**config.mk**
```make
export PLATFORM = asap7
export DESIGN_NAME = cpu_bus_bridge_target_flat
export DESIGN_NICKNAME = d
export VERILOG_FILES = /design/src/rtl/cpu_bus_pkg.sv /design/src/rtl/cpu_bus_bridge_target_if.sv /design/src/rtl/bus_slot_counter.sv /design/src/rtl/cpu_bus_bridge_target.sv /design/src/flat_wrapper.sv
export SDC_FILE = /design/constraint.sdc
export NUM_CORES = 1
export LEC_CHECK = 0
export BUFFER_PORTS_ARGS = -buffer_cell BUFx4_ASAP7_75t_R
export CORE_MARGIN = 1
export CORE_UTILIZATION = 51
export CORNER = TC
export CTS_CLUSTER_SIZE = 12
export DETAILED_ROUTE_END_ITERATION = 10
export GPL_TIMING_DRIVEN = 0
export PLACE_DENSITY = 0.81
export SETUP_SLACK_MARGIN = 5.0
export SLEW_MARGIN = 20
export SYNTH_ARGS = -nofsm -noshare
export SYNTH_HDL_FRONTEND = slang
export SYNTH_HIERARCHICAL = 1
export SYNTH_MINIMUM_KEEP_SIZE = 0
export SYNTH_SLANG_ARGS = --single-unit
```
**constraint.sdc**
```tcl
# times in ps, capacitances in fF
create_clock -name clk -period 310 [get_ports clk]
set_input_delay 62 -clock clk [delete_from_list [all_inputs] [get_ports clk]]
set_output_delay 62 -clock clk [all_outputs]
set_load 3 [all_outputs]
```
**src/rtl/cpu_bus_pkg.sv**
```systemverilog
// rtl/cpu_bus_pkg.sv - shared frame constants and types for both ends of the byte-serial CPU bus
package cpu_bus_pkg;

  localparam int FRAME_LEN  = 18;
  localparam int NBYTES     = 8;
  localparam int WORD_W     = 8 * NBYTES;
  localparam int SLOT_W     = 5;
  localparam int FLAG_WRITE = 0;

  localparam logic [SLOT_W-1:0] SLOT_ADDR0 = 5'd1;
  localparam logic [SLOT_W-1:0] SLOT_FLAG  = 5'd9;
  localparam logic [SLOT_W-1:0] SLOT_RD0   = 5'd10;
  localparam logic [SLOT_W-1:0] SLOT_LAST  = 5'd17;

  typedef enum logic {
    ST_IDLE = 1'b0,
    ST_REQ  = 1'b1
  } req_state_e;

endpackage

```
**src/rtl/cpu_bus_bridge_target_if.sv**
```systemverilog
// rtl/cpu_bus_bridge_target_if.sv - pin lanes and parallel memory port of the bridge target
interface cpu_bus_bridge_target_if;
  import cpu_bus_pkg::*;

  logic [7:0]        pin_addr;
  logic [7:0]        pin_data_in;
  logic [7:0]        pin_data_out;
  logic [7:0]        pin_data_oe;
  logic              mem_req;
  logic              mem_we;
  logic [WORD_W-1:0] mem_addr;
  logic [WORD_W-1:0] mem_wdata;
  logic [WORD_W-1:0] mem_rdata;
  logic              mem_ack;

  modport slave (
    input  pin_addr, pin_data_in, mem_rdata, mem_ack,
    output pin_data_out, pin_data_oe, mem_req, mem_we, mem_addr, mem_wdata
  );

  modport master (
    output pin_addr, pin_data_in, mem_rdata, mem_ack,
    input  pin_data_out, pin_data_oe, mem_req, mem_we, mem_addr, mem_wdata
  );

endinterface

```
**src/rtl/bus_slot_counter.sv**
```systemverilog
// rtl/bus_slot_counter.sv - mod-FRAME_LEN slot counter, aligned to the host by the shared reset
module bus_slot_counter
  import cpu_bus_pkg::*;
(
  input  logic              clk,
  input  logic              rst_n,
  output logic [SLOT_W-1:0] slot
);

  logic [SLOT_W-1:0] slot_q;
  logic [SLOT_W-1:0] slot_d;

  always_comb begin
    slot_d = slot_q + 1'b1;
    if (slot_q == SLOT_W'(FRAME_LEN - 1)) begin
      slot_d = '0;
    end
  end

  always_ff @(posedge clk or negedge rst_n) begin
    if (!rst_n) begin
      slot_q <= '0;
    end else begin
      slot_q <= slot_d;
    end
  end

  assign slot = slot_q;

endmodule

```
**src/rtl/cpu_bus_bridge_target.sv**
```systemverilog
// rtl/cpu_bus_bridge_target.sv - memory-side endpoint: deserialise frame, run one req/ack, serialise read data
module cpu_bus_bridge_target
  import cpu_bus_pkg::*;
(
  input  logic                     clk,
  input  logic                     rst_n,
  cpu_bus_bridge_target_if.slave   bus,
  input  logic                     err_clr,
  output logic                     late_err,
  output logic                     timeout_err
);

  logic [SLOT_W-1:0] slot;

  bus_slot_counter u_slot_counter (
    .clk   (clk),
    .rst_n (rst_n),
    .slot  (slot)
  );

  req_state_e        state_q, state_d;
  logic [WORD_W-1:0] addr_q, addr_d;
  logic [WORD_W-1:0] wdata_q, wdata_d;
  logic [WORD_W-1:0] rdata_q, rdata_d;
  logic              we_q, we_d;
  logic              rd_valid_q, rd_valid_d;
  logic              late_q, late_d;
  logic              timeout_q, timeout_d;

  logic              ack_take;
  logic [2:0]        cap_idx;
  logic [2:0]        rd_idx;
  logic [WORD_W-1:0] rd_src;

  assign ack_take = (state_q == ST_REQ) && bus.mem_ack;
  assign cap_idx  = 3'(slot - SLOT_ADDR0);
  assign rd_idx   = 3'(slot - SLOT_RD0);

  always_comb begin
    state_d    = state_q;
    addr_d     = addr_q;
    wdata_d    = wdata_q;
    rdata_d    = rdata_q;
    we_d       = we_q;
    rd_valid_d = rd_valid_q;
    late_d     = err_clr ? 1'b0 : late_q;
    timeout_d  = err_clr ? 1'b0 : timeout_q;

    if (slot >= SLOT_ADDR0 && slot < SLOT_FLAG) begin
      addr_d[{cap_idx, 3'b000} +: 8]  = bus.pin_addr;
      wdata_d[{cap_idx, 3'b000} +: 8] = bus.pin_data_in;
    end

    case (state_q)
      ST_IDLE: begin
        if (slot == SLOT_FLAG) begin
          we_d       = bus.pin_addr[FLAG_WRITE];
          rd_valid_d = 1'b0;
          state_d    = ST_REQ;
        end
      end
      ST_REQ: begin
        // An ack in the last slot still completes the transaction rather than timing out.
        if (bus.mem_ack) begin
          state_d = ST_IDLE;
          if (!we_q) begin
            rdata_d    = bus.mem_rdata;
            rd_valid_d = 1'b1;
            if (slot > SLOT_RD0) begin
              late_d = 1'b1;
            end
          end
        end else if (slot == SLOT_LAST) begin
          state_d   = ST_IDLE;
          timeout_d = 1'b1;
        end
      end
      default: state_d = ST_IDLE;
    endcase
  end

  always_ff @(posedge clk or negedge rst_n) begin
    if (!rst_n) begin
      state_q    <= ST_IDLE;
      addr_q     <= '0;
      wdata_q    <= '0;
      rdata_q    <= '0;
      we_q       <= 1'b0;
      rd_valid_q <= 1'b0;
      late_q     <= 1'b0;
      timeout_q  <= 1'b0;
    end else begin
      state_q    <= state_d;
      addr_q     <= addr_d;
      wdata_q    <= wdata_d;
      rdata_q    <= rdata_d;
      we_q       <= we_d;
      rd_valid_q <= rd_valid_d;
      late_q     <= late_d;
      timeout_q  <= timeout_d;
    end
  end

  // Zero-wait bypass lets byte 0 go out in the same slot the memory acks.
  always_comb begin
    rd_src           = '0;
    bus.pin_data_out = 8'h00;
    bus.pin_data_oe  = 8'h00;
    if (ack_take) begin
      rd_src = bus.mem_rdata;
    end else if (rd_valid_q) begin
      rd_src = rdata_q;
    end
    if (slot >= SLOT_RD0 && !we_q) begin
      bus.pin_data_oe  = 8'hFF;
      bus.pin_data_out = rd_src[{rd_idx, 3'b000} +: 8];
    end
  end

  assign bus.mem_req   = (state_q == ST_REQ);
  assign bus.mem_we    = we_q;
  assign bus.mem_addr  = addr_q;
  assign bus.mem_wdata = wdata_q;
  assign late_err      = late_q;
  assign timeout_err   = timeout_q;

endmodule

```
**src/flat_wrapper.sv**
```systemverilog
// flat-port wrapper written by rule: the top's interface ports become plain ports
module cpu_bus_bridge_target_flat import cpu_bus_pkg::*;
  (clk, rst_n, err_clr, late_err, timeout_err, bus_pin_addr, bus_pin_data_in, bus_mem_rdata, bus_mem_ack, bus_pin_data_out, bus_pin_data_oe, bus_mem_req, bus_mem_we, bus_mem_addr, bus_mem_wdata);
  cpu_bus_bridge_target_if bus_i ();
  input  logic clk;
  input  logic rst_n;
  input  logic err_clr;
  output logic late_err;
  output logic timeout_err;
  input wire logic [$bits(bus_i.pin_addr)-1:0] bus_pin_addr;
  input wire logic [$bits(bus_i.pin_data_in)-1:0] bus_pin_data_in;
  input wire logic [$bits(bus_i.mem_rdata)-1:0] bus_mem_rdata;
  input wire logic [$bits(bus_i.mem_ack)-1:0] bus_mem_ack;
  output wire logic [$bits(bus_i.pin_data_out)-1:0] bus_pin_data_out;
  output wire logic [$bits(bus_i.pin_data_oe)-1:0] bus_pin_data_oe;
  output wire logic [$bits(bus_i.mem_req)-1:0] bus_mem_req;
  output wire logic [$bits(bus_i.mem_we)-1:0] bus_mem_we;
  output wire logic [$bits(bus_i.mem_addr)-1:0] bus_mem_addr;
  output wire logic [$bits(bus_i.mem_wdata)-1:0] bus_mem_wdata;
  assign bus_i.pin_addr = bus_pin_addr;
  assign bus_i.pin_data_in = bus_pin_data_in;
  assign bus_i.mem_rdata = bus_mem_rdata;
  assign bus_i.mem_ack = bus_mem_ack;
  assign bus_pin_data_out = bus_i.pin_data_out;
  assign bus_pin_data_oe = bus_i.pin_data_oe;
  assign bus_mem_req = bus_i.mem_req;
  assign bus_mem_we = bus_i.mem_we;
  assign bus_mem_addr = bus_i.mem_addr;
  assign bus_mem_wdata = bus_i.mem_wdata;
  cpu_bus_bridge_target u_core (.clk(clk), .rst_n(rst_n), .bus(bus_i), .err_clr(err_clr), .late_err(late_err), .timeout_err(timeout_err));
endmodule
```
---- Word level (Yosys, flattened, before mapping) ----
Cells that the tools add are included.
word-level totals
  register bits ........................... 202
cells by class
  $add $sub $neg .......................... 4
  bitwise operators ....................... 2
  order comparisons ....................... 4
  reductions and logical operators ........ 7
  mux-type cells .......................... 24
  shifts and indexed selects .............. 4
  equal/unequal tests ..................... 5
operators with widths
  kind                                                    count
  bitwise mux 64 bit                                      2
  2-to-1 mux 64 bit                                       2
  variable part select 8 x 8 -> 64 bit                    2
  variable shift 8 x 8 -> 64 bit (first input constant)   1
  variable part select 64 x 7 -> 8 bit                    1
  2-to-1 mux 8 bit                                        2
  2-to-1 mux 1 bit                                        15
  negator 6 -> 8 bit                                      1
  AND reduction 3 bit                                     2
  adder 5 x 1 -> 5 bit (second input constant)            1
  equality test 5 x 4 -> 1 bit (second input constant)    1
  equality test 5 bit (second input constant)             1
  >= comparator 5 x 1 -> 1 bit (second input constant)    1
  >= comparator 5 x 4 -> 1 bit (second input constant)    1
  > comparator 5 x 4 -> 1 bit (second input constant)     1
  < comparator 5 x 4 -> 1 bit (second input constant)     1
  2-to-1 mux 5 bit                                        1
  inequality test 2 bit (second input constant)           2
  case mux 1 bit (2 select lines)                         2
  logical AND 1 bit                                       3
  subtractor 3 x 1 -> 3 bit (second input constant)       1
  subtractor 3 x 2 -> 3 bit (second input constant)       1
  inequality test 2 x 1 -> 1 bit (second input constant)  1
  NOT 1 bit                                               2
  other kinds (2)                                         2

---- Depth between registers and ports, before layout ----
Gate-level depths: netlist of the first run.
  depth in word-level cells ............... 5
  mapped depth ............................ 8
  mapped depth without buffers ............ 6

---- Modules after synthesis ----
The synthesis of the first run kept the hierarchy.
by module, submodules not included
  module                 area each (um^2)  times used  cells each
  cpu_bus_bridge_target  143.482           1           1036
  bus_slot_counter       3.455             1           22

---- Worst setup path after synthesis of the first run ----
OpenSTA, ideal clock, no wires.
  path type ............................... register to output
  start ................................... register u_core.u_slot_counter.slot_q[1] (netlist: u_core/u_slot_counter/slot[1])
  end ..................................... output bus_pin_data_out[0]
  data required time ...................... 248.0 ps
  setup slack ............................. -40.5 ps
  arrival time ............................ 288.5 ps
  cell stages (with the launch flop) ...... 8
  path through ............................ DFFASRHQNx1 INVx1 BUFx6f OA21x2 NOR2x1 NOR2x1 AND2x2 AO32x1
between the ends
  cells in the longest elaborated chain, start to end .. 3
ends and longest elaborated chain
  element                                                                           line                                                        source
  start: declaration                                                                bus_slot_counter.sv:10                                      logic [SLOT_W-1:0] slot_q;
  start signal: assignment                                                          bus_slot_counter.sv:24                                      slot_q <= slot_d;
  subtractor 3 x 2 -> 3 bit / >= comparator 5 x 4 -> 1 bit (equally long branches)  cpu_bus_bridge_target.sv:37, cpu_bus_bridge_target.sv:114
  variable part select 64 x 7 -> 8 bit / logical AND 1 bit (equally long branches)  cpu_bus_bridge_target.sv:116, cpu_bus_bridge_target.sv:114
  2-to-1 mux 8 bit (*)                                                              cpu_bus_bridge_target.sv:114                                if (slot >= SLOT_RD0 && !we_q) begin
  end: declaration                                                                  flat_wrapper.sv:14                                          output wire logic [$bits(bus_i.pin_data_out)-1:0] bus_pin_data_out;
Mark *: on every way between the ends. The rest lies on a longest branch, timed or not.

---- Worst setup path after layout of the first run ----
  start ................................... register u_core.u_slot_counter.slot_q[1] (netlist: u_core/u_slot_counter/slot[1])
  end ..................................... output bus_pin_data_out[2]
Same word-level chain as after synthesis.

==> summary.md, run 1 <==
| Metric | Value |
|---|---|
| Status | `finished, violations left` |
| Failing checks | `setup timing` |
| Routed len/inst | `2.23 um` |
| Hold endpoint | `u_core/bus.mem_addr[3]` |
| Critical path type | `reg2out` |
| Root Driver | `BUFx4` |
| Worst VDD drop | `4.30 mV` |
| Worst setup startpoint | `u_core/u_slot_counter/slot[1]` |
| Final TNS setup | `-1993 ps` |
| Worst Setup Start Kind | `flip-flop` |
| Slew Limit Headroom | `56.8%` |
| Syn Inst Count | `1058` |
| Power per Cell Area | `8660 mW/mm^2` |
| Final slew viol count | `0` |
| Worst setup EP type | `primary output` |
| Worst r2r src | `u_core/u_slot_counter/slot[1]` |
| F_max | `2140 MHz` |
| I/O Buffers | `230` |
| Final period util | `151%` |
| Worst-margin pin slew | `138 ps` |
| Worst setup margin | `-158 ps` |
| WHS Path Cells | `2` |
| Die height | `19.0 um` |
| CP Depth | `9` |
| CP cell instances | `INVx3 -> BUFx6f -> BUFx12f -> NAND2x1 -> OA211x2 -> AO21x1 -> AO32x1 -> AO32x1 -> BUFx6f` |
| Static Leak | `160 nW` |
| Number of global-route vias before repair | `10497` |
| Gr ovfl total | `0` |
| Mapped Area | `147 sq um` |
| Die W | `19.0 um` |
| IO Pins | `232` |
| Post-synthesis cell type count | `33` |
| Filler Cells Inserted | `1399` |
| Clk pin slew, worst setup/hold paths | `16 ps` |
| Residual DRC count | `0` |
| Initial core utilization | `51.9%` |
| Drt pass-1 iters | `4` |
| Hold Crit Class | `in2reg` |
| Hold path startpoint | `bus_pin_addr[3]` |
| CP Data Arrival Time | `406 ps` |
| DP Area | `184 sq um` |
| Seq/Total Area, Yosys | `52.1%` |
| M3 wire length | `1860 um` |
| CTS buffer count | `24` |
| Htree depth | `1` |
| Gr usage total | `12.3%` |
| Diode count | `0` |
| Post-layout minimum cycle time | `468 ps` |
| CTS Buffer Depth | `3` |
| Yosys warns | `34` |
| Clk sinks | `202` |
| CP bufs+invs | `4` |
| Detail Route M4 WL | `536 um` |
| Clk_skew | `8.00 ps` |
| Nets | `1670` |
| DR iter-0 viols | `343` |
| Max-Cap Viols | `0` |
| Dominant delay contributor by cell family on the critical path | `compound AO/OA/AOI/OAI gates` |
| Total number of vias | `11765` |
| Post-route ant nets | `0` |
| Core area | `283 sq um` |
| Slowest CP cell | `DFFASRHQNx1` |
| RSZ-0062 raised after global routing | `yes` |
| Design area | `201 sq um` |
| Final setup violation count | `25` |
| Pin count of the biggest net entering global routing | `86` |
| Reg2reg path depth | `10` |
| Hold Vio Cnt, Final | `0` |
| First-pass GRT wire length | `5670 um` |
| Worst endpoint required time | `248 ps` |
| Wire length on M2 | `1290 um` |
| GPL Wtd Cong | `0.573` |
| Syn Area/Cell | `0.139 sq um` |
| Worst path max stage delay | `74 ps` |
| Flop2flop setup slack | `-3 ps` |
| Core Rows | `62` |
| Post-Route WL | `3840 um` |
| Share of cells above drive strength 1 | `34.0%` |
| Area Growth Syn to Fin | `36.5%` |
| DP Wirelength | `2770 um` |
| TritonCTS clock tree | `done` |
| Die ar. | `360 sq um` |
| Yosys reg bits | `202` |
| CP Max Fanout | `5` |
| Reg2Reg Capture Point | `u_core/bus.mem_wdata[42]` |
| Vias per cell | `6.82` |
| Clk Latency, worst-skew pair | `98 ps` |
through the flow:
stage | total power [mW] | utilization, % | setup slack [ps] | std cells | hold slack [ps]
after floorplan | 0.931 | - | -27.0 | 1258 | 40.8
after global routing | 1.78 | 70.9 | -162 | 1726 | 0.165
final | 1.74 | 70.9 | -158 | 1726 | 2.95
after CTS | 1.72 | 68.7 | -159 | 1687 | 0.841
after global placement | 1.06 | 64.6 | -71.4 | 1612 | 56.2
after detailed placement | 1.07 | 65.0 | -70.1 | 1614 | 57.2
area by class of cell:
| class | instances | area, sq um | area share (%) |
|---|---|---|---|
| Sequential cell | 202 | 76.6 | 38.2 |
| Multi-Input combinational cell | 597 | 56.9 | 28.4 |
| Timing Repair Buffer | 301 | 32.0 | 15.9 |
| Tie cell | 202 | 8.84 | 4.41 |
| Inverter | 187 | 8.41 | 4.20 |
| Buffer | 71 | 7.79 | 3.88 |
| Clock buffer | 42 | 6.47 | 3.23 |
| Tap cell | 124 | 3.62 | 1.80 |
synthesized netlist by cell type, drive strengths merged:
cell type / number / share of area, %
OR4: 1 / 0.069
OA211: 14 / 1.1
AO32: 14 / 1.1
OA31: 1 / 0.15
OA21: 4 / 0.28
XNOR2: 3 / 0.33
AND3: 59 / 3.5
AO21: 218 / 13
INV: 187 / 5.6
OR5: 1 / 0.079
OR2: 3 / 0.18
AO222: 8 / 0.95
NAND2: 14 / 0.99
BUF: 71 / 4.2
AND4: 1 / 0.069
OAI22: 5 / 0.50
XOR2: 1 / 0.11
AND2: 57 / 3.4
DFFASRHQN: 202 / 52
TIEHI: 2 / 0.060
OAI21: 2 / 0.16
OR3: 7 / 0.42
OA33: 14 / 1.4
AO221: 1 / 0.099
NOR2: 168 / 10
sequential cells by signal, summed over array words and instances, names as in the netlist:
| signal | count |
|---|---|
| u_core/bus.mem_addr | 64 |
| u_core/timeout_err | 1 |
| u_core/rd_valid_q | 1 |
| u_core/bus.mem_we | 1 |
| u_core/rdata_q | 64 |
| u_core/bus.mem_req | 1 |
| u_core/u_slot_counter/slot | 5 |
| u_core/bus.mem_wdata | 64 |
| u_core/late_err | 1 |
layer usage:
layer | GRT usage (%) | part of all wire, % | vias up
M1 | - | - | 4253
M2 | 29.1 | 34 | 6262
M3 | 24.6 | 48 | 1085
M4 | 3.57 | 14 | 165
M5 | 3.07 | 4.1 | 0
M6 | 0 | 0 | 0
M7 | 0 | 0 | -
cells in the final DEF, fill, tap and decap left out, types with 24 or more instances in the layout:
master / synthesis / routed
AO21x1: 218 / 218
BUFx4: 0 / 216
DFFASRHQNx1: 202 / 202
TIEHIx1: 2 / 202
INVx1: 183 / 180
NOR2x1: 164 / 158
BUFx2: 43 / 78
AND3x1: 59 / 59
AND2x2: 57 / 50
BUFx6f: 8 / 47
BUFx8: 0 / 31
BUFx3: 18 / 24
logic make-up (layout without fill, tap and decap cells):
family	after synthesis	in the layout	synth area share, %
buffers and inverters	258	601	9.79
AO/OA/AOI/OAI	281	281	18.7
XOR/XNOR	4	4	0.437
AND/OR/NAND/NOR	311	312	18.9
other	2	202	0.0595
flip-flops	202	202	52.1
what timing repair did:
item                                    4_1_cts  5_1_grt
pin swaps                                    16       12
resized for setup                            60       63
setup buffers                                 5       16
endpoints found under the setup margin      106      113
hold buffers                                 24       15
hold endpoints to repair                     74       66
cloned                                        2        7
power by group:
group	switching, mW	total (mW)	internal [mW]
Combinational	0.174	0.358	0.183
Sequential	0.0391	0.719	0.679
Clock	0.269	0.659	0.390
worst max path at each step:
stage                                      to  slack (ps)
after floorplan           bus_pin_data_out[1]         -27
after global placement    bus_pin_data_out[4]         -71
after detailed placement  bus_pin_data_out[2]         -70
after CTS                 bus_pin_data_out[0]        -159
after global routing      bus_pin_data_out[1]        -162
final                     bus_pin_data_out[2]        -158
Power figures use the tool's default switching activity.
==> inputs of run 2 (changes only) <==
--- a/config.mk
+++ b/config.mk
@@ -5,14 +5,14 @@
 export SDC_FILE = /design/constraint.sdc
 export NUM_CORES = 1
 export LEC_CHECK = 0
-export BUFFER_PORTS_ARGS = -buffer_cell BUFx4_ASAP7_75t_R
 export CORE_MARGIN = 1
-export CORE_UTILIZATION = 51
+export CORE_UTILIZATION = 57
 export CORNER = TC
 export CTS_CLUSTER_SIZE = 12
 export DETAILED_ROUTE_END_ITERATION = 10
+export DONT_BUFFER_PORTS = 1
 export GPL_TIMING_DRIVEN = 0
-export PLACE_DENSITY = 0.81
+export PLACE_DENSITY = 0.8
 export SETUP_SLACK_MARGIN = 5.0
 export SLEW_MARGIN = 20
 export SYNTH_ARGS = -nofsm -noshare
==> run 2 against run 1 <==
The run still ends with setup timing unresolved. Register-to-register slack better by 17 ps. Clock power down 8.3%. Non-clock buffer count shrank 123. Clock skew is 2.8 ps lower. Global-route usage increased by 1.1 points. Utilization is 0.10 points higher. Total power fell by 6.2%. Largest cell class unchanged. Largest power group unchanged.
==> summary.md, run 2 (synthesis gave the netlist of run 1 again) <==
| Metric | Value |
|---|---|
| Hold Crit Class | `in2reg` |
| CP Data Arrival Time | `392 ps (-14 ps)` |
| Total number of vias | `11650 (-0.98%)` |
| RSZ-0062 raised after global routing | `yes` |
| Combinational power share | `18.8% (-1.8 points)` |
| Status | `finished, violations left` |
| Worst path max stage delay | `74 ps (about the same)` |
| Gr usage total | `13.4% (+1.1 points)` |
| GPL Wtd Cong | `0.560 (-2.3%)` |
| Gr ovfl total | `0 (unchanged)` |
| Final period util | `146% (-4.5 points)` |
| CP bufs+invs | `2 (-2)` |
| Max-Cap Viols | `0 (unchanged)` |
| CTS Buffer Depth | `3 (unchanged)` |
| Post-Route WL | `3860 um (+0.57%)` |
| Area Growth Syn to Fin | `23.0%` |
| Core Rows | `59 (-4.8%)` |
| I/O Buffers | `0 (-100%)` |
| Clock power share | `37.1% (-0.9 points)` |
| Clk_skew | `5.21 ps (-2.79 ps)` |
| DP Wirelength | `2540 um (-8.4%)` |
| Worst-margin pin slew | `204 ps (+65.8 ps)` |
| Clk Latency, worst-skew pair | `94 ps (-4 ps)` |
| Worst setup startpoint | `u_core/u_slot_counter/slot[1]` |
| Post-layout minimum cycle time | `454 ps (-14.1 ps)` |
| Reg2Reg Capture Point | `u_core/bus.mem_addr[57]` |
| Vias per cell | `7.32 (+7.4%)` |
| Dominant delay contributor by cell family on the critical path | `compound AO/OA/AOI/OAI gates` |
| Htree depth | `1 (unchanged)` |
| DR iter-0 viols | `416 (+21%)` |
| Wire length on M2 | `1120 um (-13%)` |
| Slew Limit Headroom | `36.2% (-21 points)` |
| Overall power | `1.63 mW (-6.2%)` |
| Slowest CP cell | `DFFASRHQNx1` |
| Final TNS setup | `-1792 ps (+201 ps)` |
| Worst Setup Start Kind | `flip-flop` |
| Routed len/inst | `2.43 um (+9.1%)` |
| Most used cell, CP | `AO32x1` |
| Hold Vio Cnt, Final | `0 (unchanged)` |
| Post-route ant nets | `0 (unchanged)` |
| Flop2flop setup slack | `14 ps (+17 ps)` |
| First-pass GRT wire length | `5520 um (-2.8%)` |
| Critical path type | `reg2out` |
| Initial core utilization | `57.7% (+5.8 points)` |
| Die W | `18.1 um (-4.8%)` |
| CP Max Fanout | `6 (+1)` |
| Most frequent cells in the layout | `AO21x1, BUFx2, DFFASRHQNx1, TIEHIx1, INVx1` |
| CTS buffer count | `24 (unchanged)` |
| Worst VDD drop | `5.84 mV (+36%)` |
| Die height | `18.1 um (-4.8%)` |
| Detail Route M4 WL | `680 um (+27%)` |
| TritonCTS clock tree | `done` |
| CP cell instances | `INVx3 -> BUFx6f -> AND2x2 -> AO21x1 -> AO222x2 -> AO32x1 -> AO32x1` |
| Util after Layout | `71.0% (+0.10 points)` |
| Reg2reg path depth | `8 (-2)` |
| IO Pins | `232 (unchanged)` |
| Worst endpoint required time | `248 ps (about the same)` |
| Die ar. | `326 sq um (-9.4%)` |
| WHS Path Cells | `3 (+1)` |
| Root Driver | `BUFx4` |
| Core area | `255 sq um (-10%)` |
| Hold Slack | `4.36 ps (+1.41 ps)` |
| Power per Cell Area | `9010 mW/mm^2 (+4.1%)` |
| Diode count | `0 (unchanged)` |
| Hold path startpoint | `bus_mem_rdata[25]` |
| Pin count of the biggest net entering global routing | `203 (+140%)` |
| M3 wire length | `1890 um (+1.5%)` |
| F_max | `2200 MHz (+3.1%)` |
| Share of cells above drive strength 1 | `28.0% (-5.9 points)` |
| Commonest non-fill, non-tap cell in the layout | `AO21x1` |
| Worst setup EP type | `primary output` |
| Clk pin slew, worst setup/hold paths | `16 ps (about the same)` |
| Final slew viol count | `0 (unchanged)` |
| Failing checks | `setup timing` |
| Switching Fraction | `29.0% (+1.1 points)` |
| Drt pass-1 iters | `4 (unchanged)` |
| Worst setup margin | `-144 ps (+14.1 ps)` |
| Nets | `1547 (-7.4%)` |
| Number of global-route vias before repair | `10129 (-3.5%)` |
| Hold endpoint | `u_core/rdata_q[25]` |
| Residual DRC count | `0 (unchanged)` |
| Clk sinks | `202 (unchanged)` |
| Seq pwr share | `44.2% (+2.8 points)` |
| Static Leak | `128 nW (-20%)` |
| Final setup violation count | `16 (-36%)` |
| Internal power | `1.16 mW (-7.7%)` |
| P_sw | `0.471 mW (-2.4%)` |
| Worst r2r src | `u_core/u_slot_counter/slot[1]` |
==> run 2: how the worst max path moves through the flow <==
stage	end	slack [ps]	cells past startpoint
6_report	bus_pin_data_out[0]	-144	7
5_1_grt	bus_pin_data_out[0]	-152	7
4_1_cts	bus_pin_data_out[0]	-136	6
3_5_place_dp	bus_pin_data_out[4]	-52	8
3_3_place_gp	bus_pin_data_out[4]	-53	8
2_1_floorplan	bus_pin_data_out[1]	-27	8
==> run 2: tightest hold or removal path, stage by stage <==
cell and delay [ps]:
BUFx2 15, AND2x2 19, AO21x1 17
==> run 2: layout make-up <==
| class | instances | area (sq um) |
|---|---|---|
| Sequential cell | 202 | 76.6 |
| Fill cell | 1231 | 73.9 |
| Multi-Input combinational cell | 597 | 56.8 |
| Timing Repair Buffer | 178 | 14.0 |
| Tie cell | 202 | 8.84 |
| Inverter | 187 | 8.35 |
| Buffer | 71 | 7.06 |
| Clock buffer | 36 | 5.60 |
| Tap cell | 118 | 3.44 |
==> run 2: power groups by stage <==
stage / Sequential [mW] / Clock [mW] / Combinational [mW]
3_3_place_gp: 0.731 / 0 / 0.221
4_1_cts: 0.720 / 0.602 / 0.286
5_1_grt: 0.722 / 0.628 / 0.318
6_report: 0.719 / 0.604 / 0.305
3_5_place_dp: 0.731 / 0 / 0.224
2_1_floorplan: 0.726 / 0 / 0.204
==> run 2: metal layers <==
layer	vias to the layer above	GRT usage (%)	share of wire, %
M1	4001	-	-
M6	0	0	0.21
M3	1323	27.7	49
M4	196	5.14	18
M5	2	3.57	4.4
M2	6128	29.5	29
M7	-	0	0
==> run 2: what timing repair did <==
action                     4_1_cts  5_1_grt
setup endpoints to repair      105      107
hold endpoints to repair       388      104
hold buffers                   121       46
pin swaps                       24       11
cloned                           2        1
setup buffers                    5        2
==> run 2: per-stage QoR <==
stage               setup slack [ps]  instance area, sq um  instances
floorplan                      -27.0                   156       1258
global route                    -152                   181       1591
finish                          -144                   181       1591
detailed placement             -51.9                   159       1376
CTS                             -136                   176       1540
global placement               -53.0                   159       1376
==> inputs of run 3 (changes only) <==
--- a/config.mk
+++ b/config.mk
@@ -5,7 +5,7 @@
 export SDC_FILE = /design/constraint.sdc
 export NUM_CORES = 1
 export LEC_CHECK = 0
-export CORE_MARGIN = 1
+export CORE_MARGIN = 1.5
 export CORE_UTILIZATION = 57
 export CORNER = TC
 export CTS_CLUSTER_SIZE = 12
==> run 3 against run 2 <==
The run still ends with setup timing unresolved. Sequential cell count stayed put. Sequential share of layout area is 0.12 points lower. Die area is 11% higher. Total power is 1.8% lower. Critical endpoint is now bus_pin_data_out[2]. First-iteration DRC count is 8.7% lower. Clock-buffer cell count stayed put. Largest cell class unchanged. Critical path depth stayed put. Clock power is 4.8% lower. Setup slack better by 8.8 ps.
==> summary.md, run 3 (synthesis gave the netlist of run 1 again) <==
| Metric | Value |
|---|---|
| TritonCTS clock tree | `done` |
| Status | `finished, violations left` |
| Flop2flop setup slack | `11 ps (-3 ps)` |
| Total number of vias | `11561 (-0.76%)` |
| Final setup violation count | `16 (unchanged)` |
| Initial core utilization | `57.5% (-0.19 points)` |
| Die ar. | `363 sq um (+11%)` |
| Power per Cell Area | `8830 mW/mm^2 (-2.0%)` |
| Static Leak | `131 nW (+2.2%)` |
| Pin count of the biggest net entering global routing | `203 (unchanged)` |
| Worst setup startpoint | `u_core/u_slot_counter/slot[1]` |
| Worst setup margin | `-135 ps (+8.75 ps)` |
| Multi-input gate area | `56.8 sq um (-0.10%)` |
| Hold Crit Class | `in2reg` |
| Worst setup EP type | `primary output` |
| Worst-margin pin slew | `119 ps (-85.5 ps)` |
| Core area | `255 sq um (+0.34%)` |
| Gr ovfl total | `0 (unchanged)` |
| F_max | `2250 MHz (+2.0%)` |
| Placed Cells incl. Taps | `1376 (unchanged)` |
| Post-layout minimum cycle time | `445 ps (-8.75 ps)` |
| I/O Buffers | `0 (unchanged)` |
| Worst r2r src | `u_core/u_slot_counter/slot[0]` |
| Reg2Reg Capture Point | `u_core/timeout_err` |
| Util after Layout | `70.9% (about the same)` |
| Final TNS setup | `-1769 ps (+23.1 ps)` |
| Final slew viol count | `0 (unchanged)` |
| Overall power | `1.60 mW (-1.8%)` |
| Post-Route WL | `4010 um (+3.8%)` |
| CTS Buffer Depth | `3 (unchanged)` |
| Final period util | `143% (-2.8 points)` |
| DP Wirelength | `2660 um (+4.8%)` |
| DR iter-0 viols | `380 (-8.7%)` |
| Final non-filler cell total | `1593 (+0.13%)` |
| Residual DRC count | `0 (unchanged)` |
| Failing checks | `setup timing` |
| CP Data Arrival Time | `383 ps (-9 ps)` |
| DP Worst Slack | `-53.7 ps (-1.73 ps)` |
| Gr usage total | `12.4% (-0.97 points)` |
| Clk sinks | `202 (unchanged)` |
| Hold Vio Cnt, Final | `0 (unchanged)` |
| First-pass GRT wire length | `5770 um (+4.6%)` |
| Share of cells above drive strength 1 | `28.1% (+0.030 points)` |
| Vias per cell | `7.26 (-0.89%)` |
| Routed len/inst | `2.52 um (+3.6%)` |
| IO Pins | `232 (unchanged)` |
| Most frequent cells in the layout | `AO21x1, DFFASRHQNx1, TIEHIx1` |
| Slew Limit Headroom | `62.9% (+27 points)` |
| GPL Wtd Cong | `0.574 (+2.4%)` |
| CP Max Fanout | `7 (+1)` |
| Nets | `1548 (+0.065%)` |
| Critical path type | `reg2out` |
| Worst VDD drop | `5.18 mV (-11%)` |
| Die W | `19.1 um (+5.5%)` |
| RSZ-0062 raised after global routing | `yes` |
| Worst Setup Start Kind | `flip-flop` |
| Commonest non-fill, non-tap cell in the layout | `AO21x1` |
| CTS buffer count | `24 (unchanged)` |
| Clk pin slew, worst setup/hold paths | `17 ps (about the same)` |
| Htree depth | `1 (unchanged)` |
| Die height | `19.1 um (+5.5%)` |
| Reg2reg path depth | `9 (+1)` |
| Filler Cells Inserted | `1283 (+4.2%)` |
| Drt pass-1 iters | `4 (unchanged)` |
| Area Growth Syn to Fin | `23.3%` |
| Clk Latency, worst-skew pair | `95 ps (about the same)` |
| Register area | `76.6 sq um (unchanged)` |
| Max-Cap Viols | `0 (unchanged)` |
| Number of global-route vias before repair | `10193 (+0.63%)` |
| Core Rows | `59 (unchanged)` |
| Clk_skew | `6.69 ps (+1.49 ps)` |
| Root Driver | `BUFx4` |
| Worst setup endpoint | `bus_pin_data_out[2]` |
| Post-route ant nets | `0 (unchanged)` |
| Worst endpoint required time | `248 ps (about the same)` |
| Diode count | `0 (unchanged)` |
[run 3: timing repair]
| action | in CTS | in global routing |
|---|---|---|
| setup endpoints to repair | 106 | 99 |
| hold endpoints to repair | 388 | 133 |
| hold buffers | 117 | 42 |
| setup buffers | 10 | 7 |
| gates cloned | 3 | 1 |
| pin swaps | 10 | 26 |
[run 3: area by class of cell]
class | instances | share of cell area [%]
buffer | 71 | 4.02
clock buffer | 36 | 2.90
clock inverter | 1 | 0.0402
inverter | 187 | 4.62
multi-input combinational | 597 | 31.3
sequential | 202 | 42.2
tap | 118 | 1.90
tie | 202 | 4.87
timing repair buffer | 179 | 8.08
[run 3: power by group]
group | switching (mW) | internal, mW
clock | 0.261 | 0.314
sequential | 0.0401 | 0.680
combinational | 0.167 | 0.138
[run 3: how the worst min path moves through the flow]
stage / startpoint / end / slack [ps] / cells past startpoint
finish: bus_pin_data_in[7] / u_core/bus.mem_wdata[23] / 4 / 2
CTS: bus_pin_addr[2] / u_core/bus.mem_addr[42] / 0.2 / 2
detailed placement: rst_n / u_core/bus.mem_addr[27] / 46 / 0
global route: bus_mem_rdata[3] / u_core/rdata_q[3] / -0.4 / 3
global placement: rst_n / u_core/bus.mem_addr[43] / 47 / 0
floorplan: rst_n / u_core/bus.mem_addr[0] / 41 / 0
[run 3: routing by layer]
layer  wire length, um  vias up  GRT usage (%)  part of all wire, %
M6                   0        0              0                    0
M3                1960     1292           25.7                   49
M4                 689      158           4.96                   17
M7                   0        -              0                    0
M1                   -     4004              -                    -
M2                1200     6107           27.0                   30
M5                 166        0           3.13                  4.1
[run 3: worst max-delay path: stages, from the launching register on]
cell and delay (ps):
DFFASRHQNx1 68, INVx3 24, BUFx6f 28, AND2x4 20, AO21x1 25, AO222x2 41, AO32x1 32, AO32x1 45
[run 3: stage by stage]
step	cell area (sq um)	hold WS [ps]
floorplan	156	40.8
global placement	159	46.5
global route	181	-0.350
detailed placement	159	45.7
CTS	176	0.158
finish	181	3.52
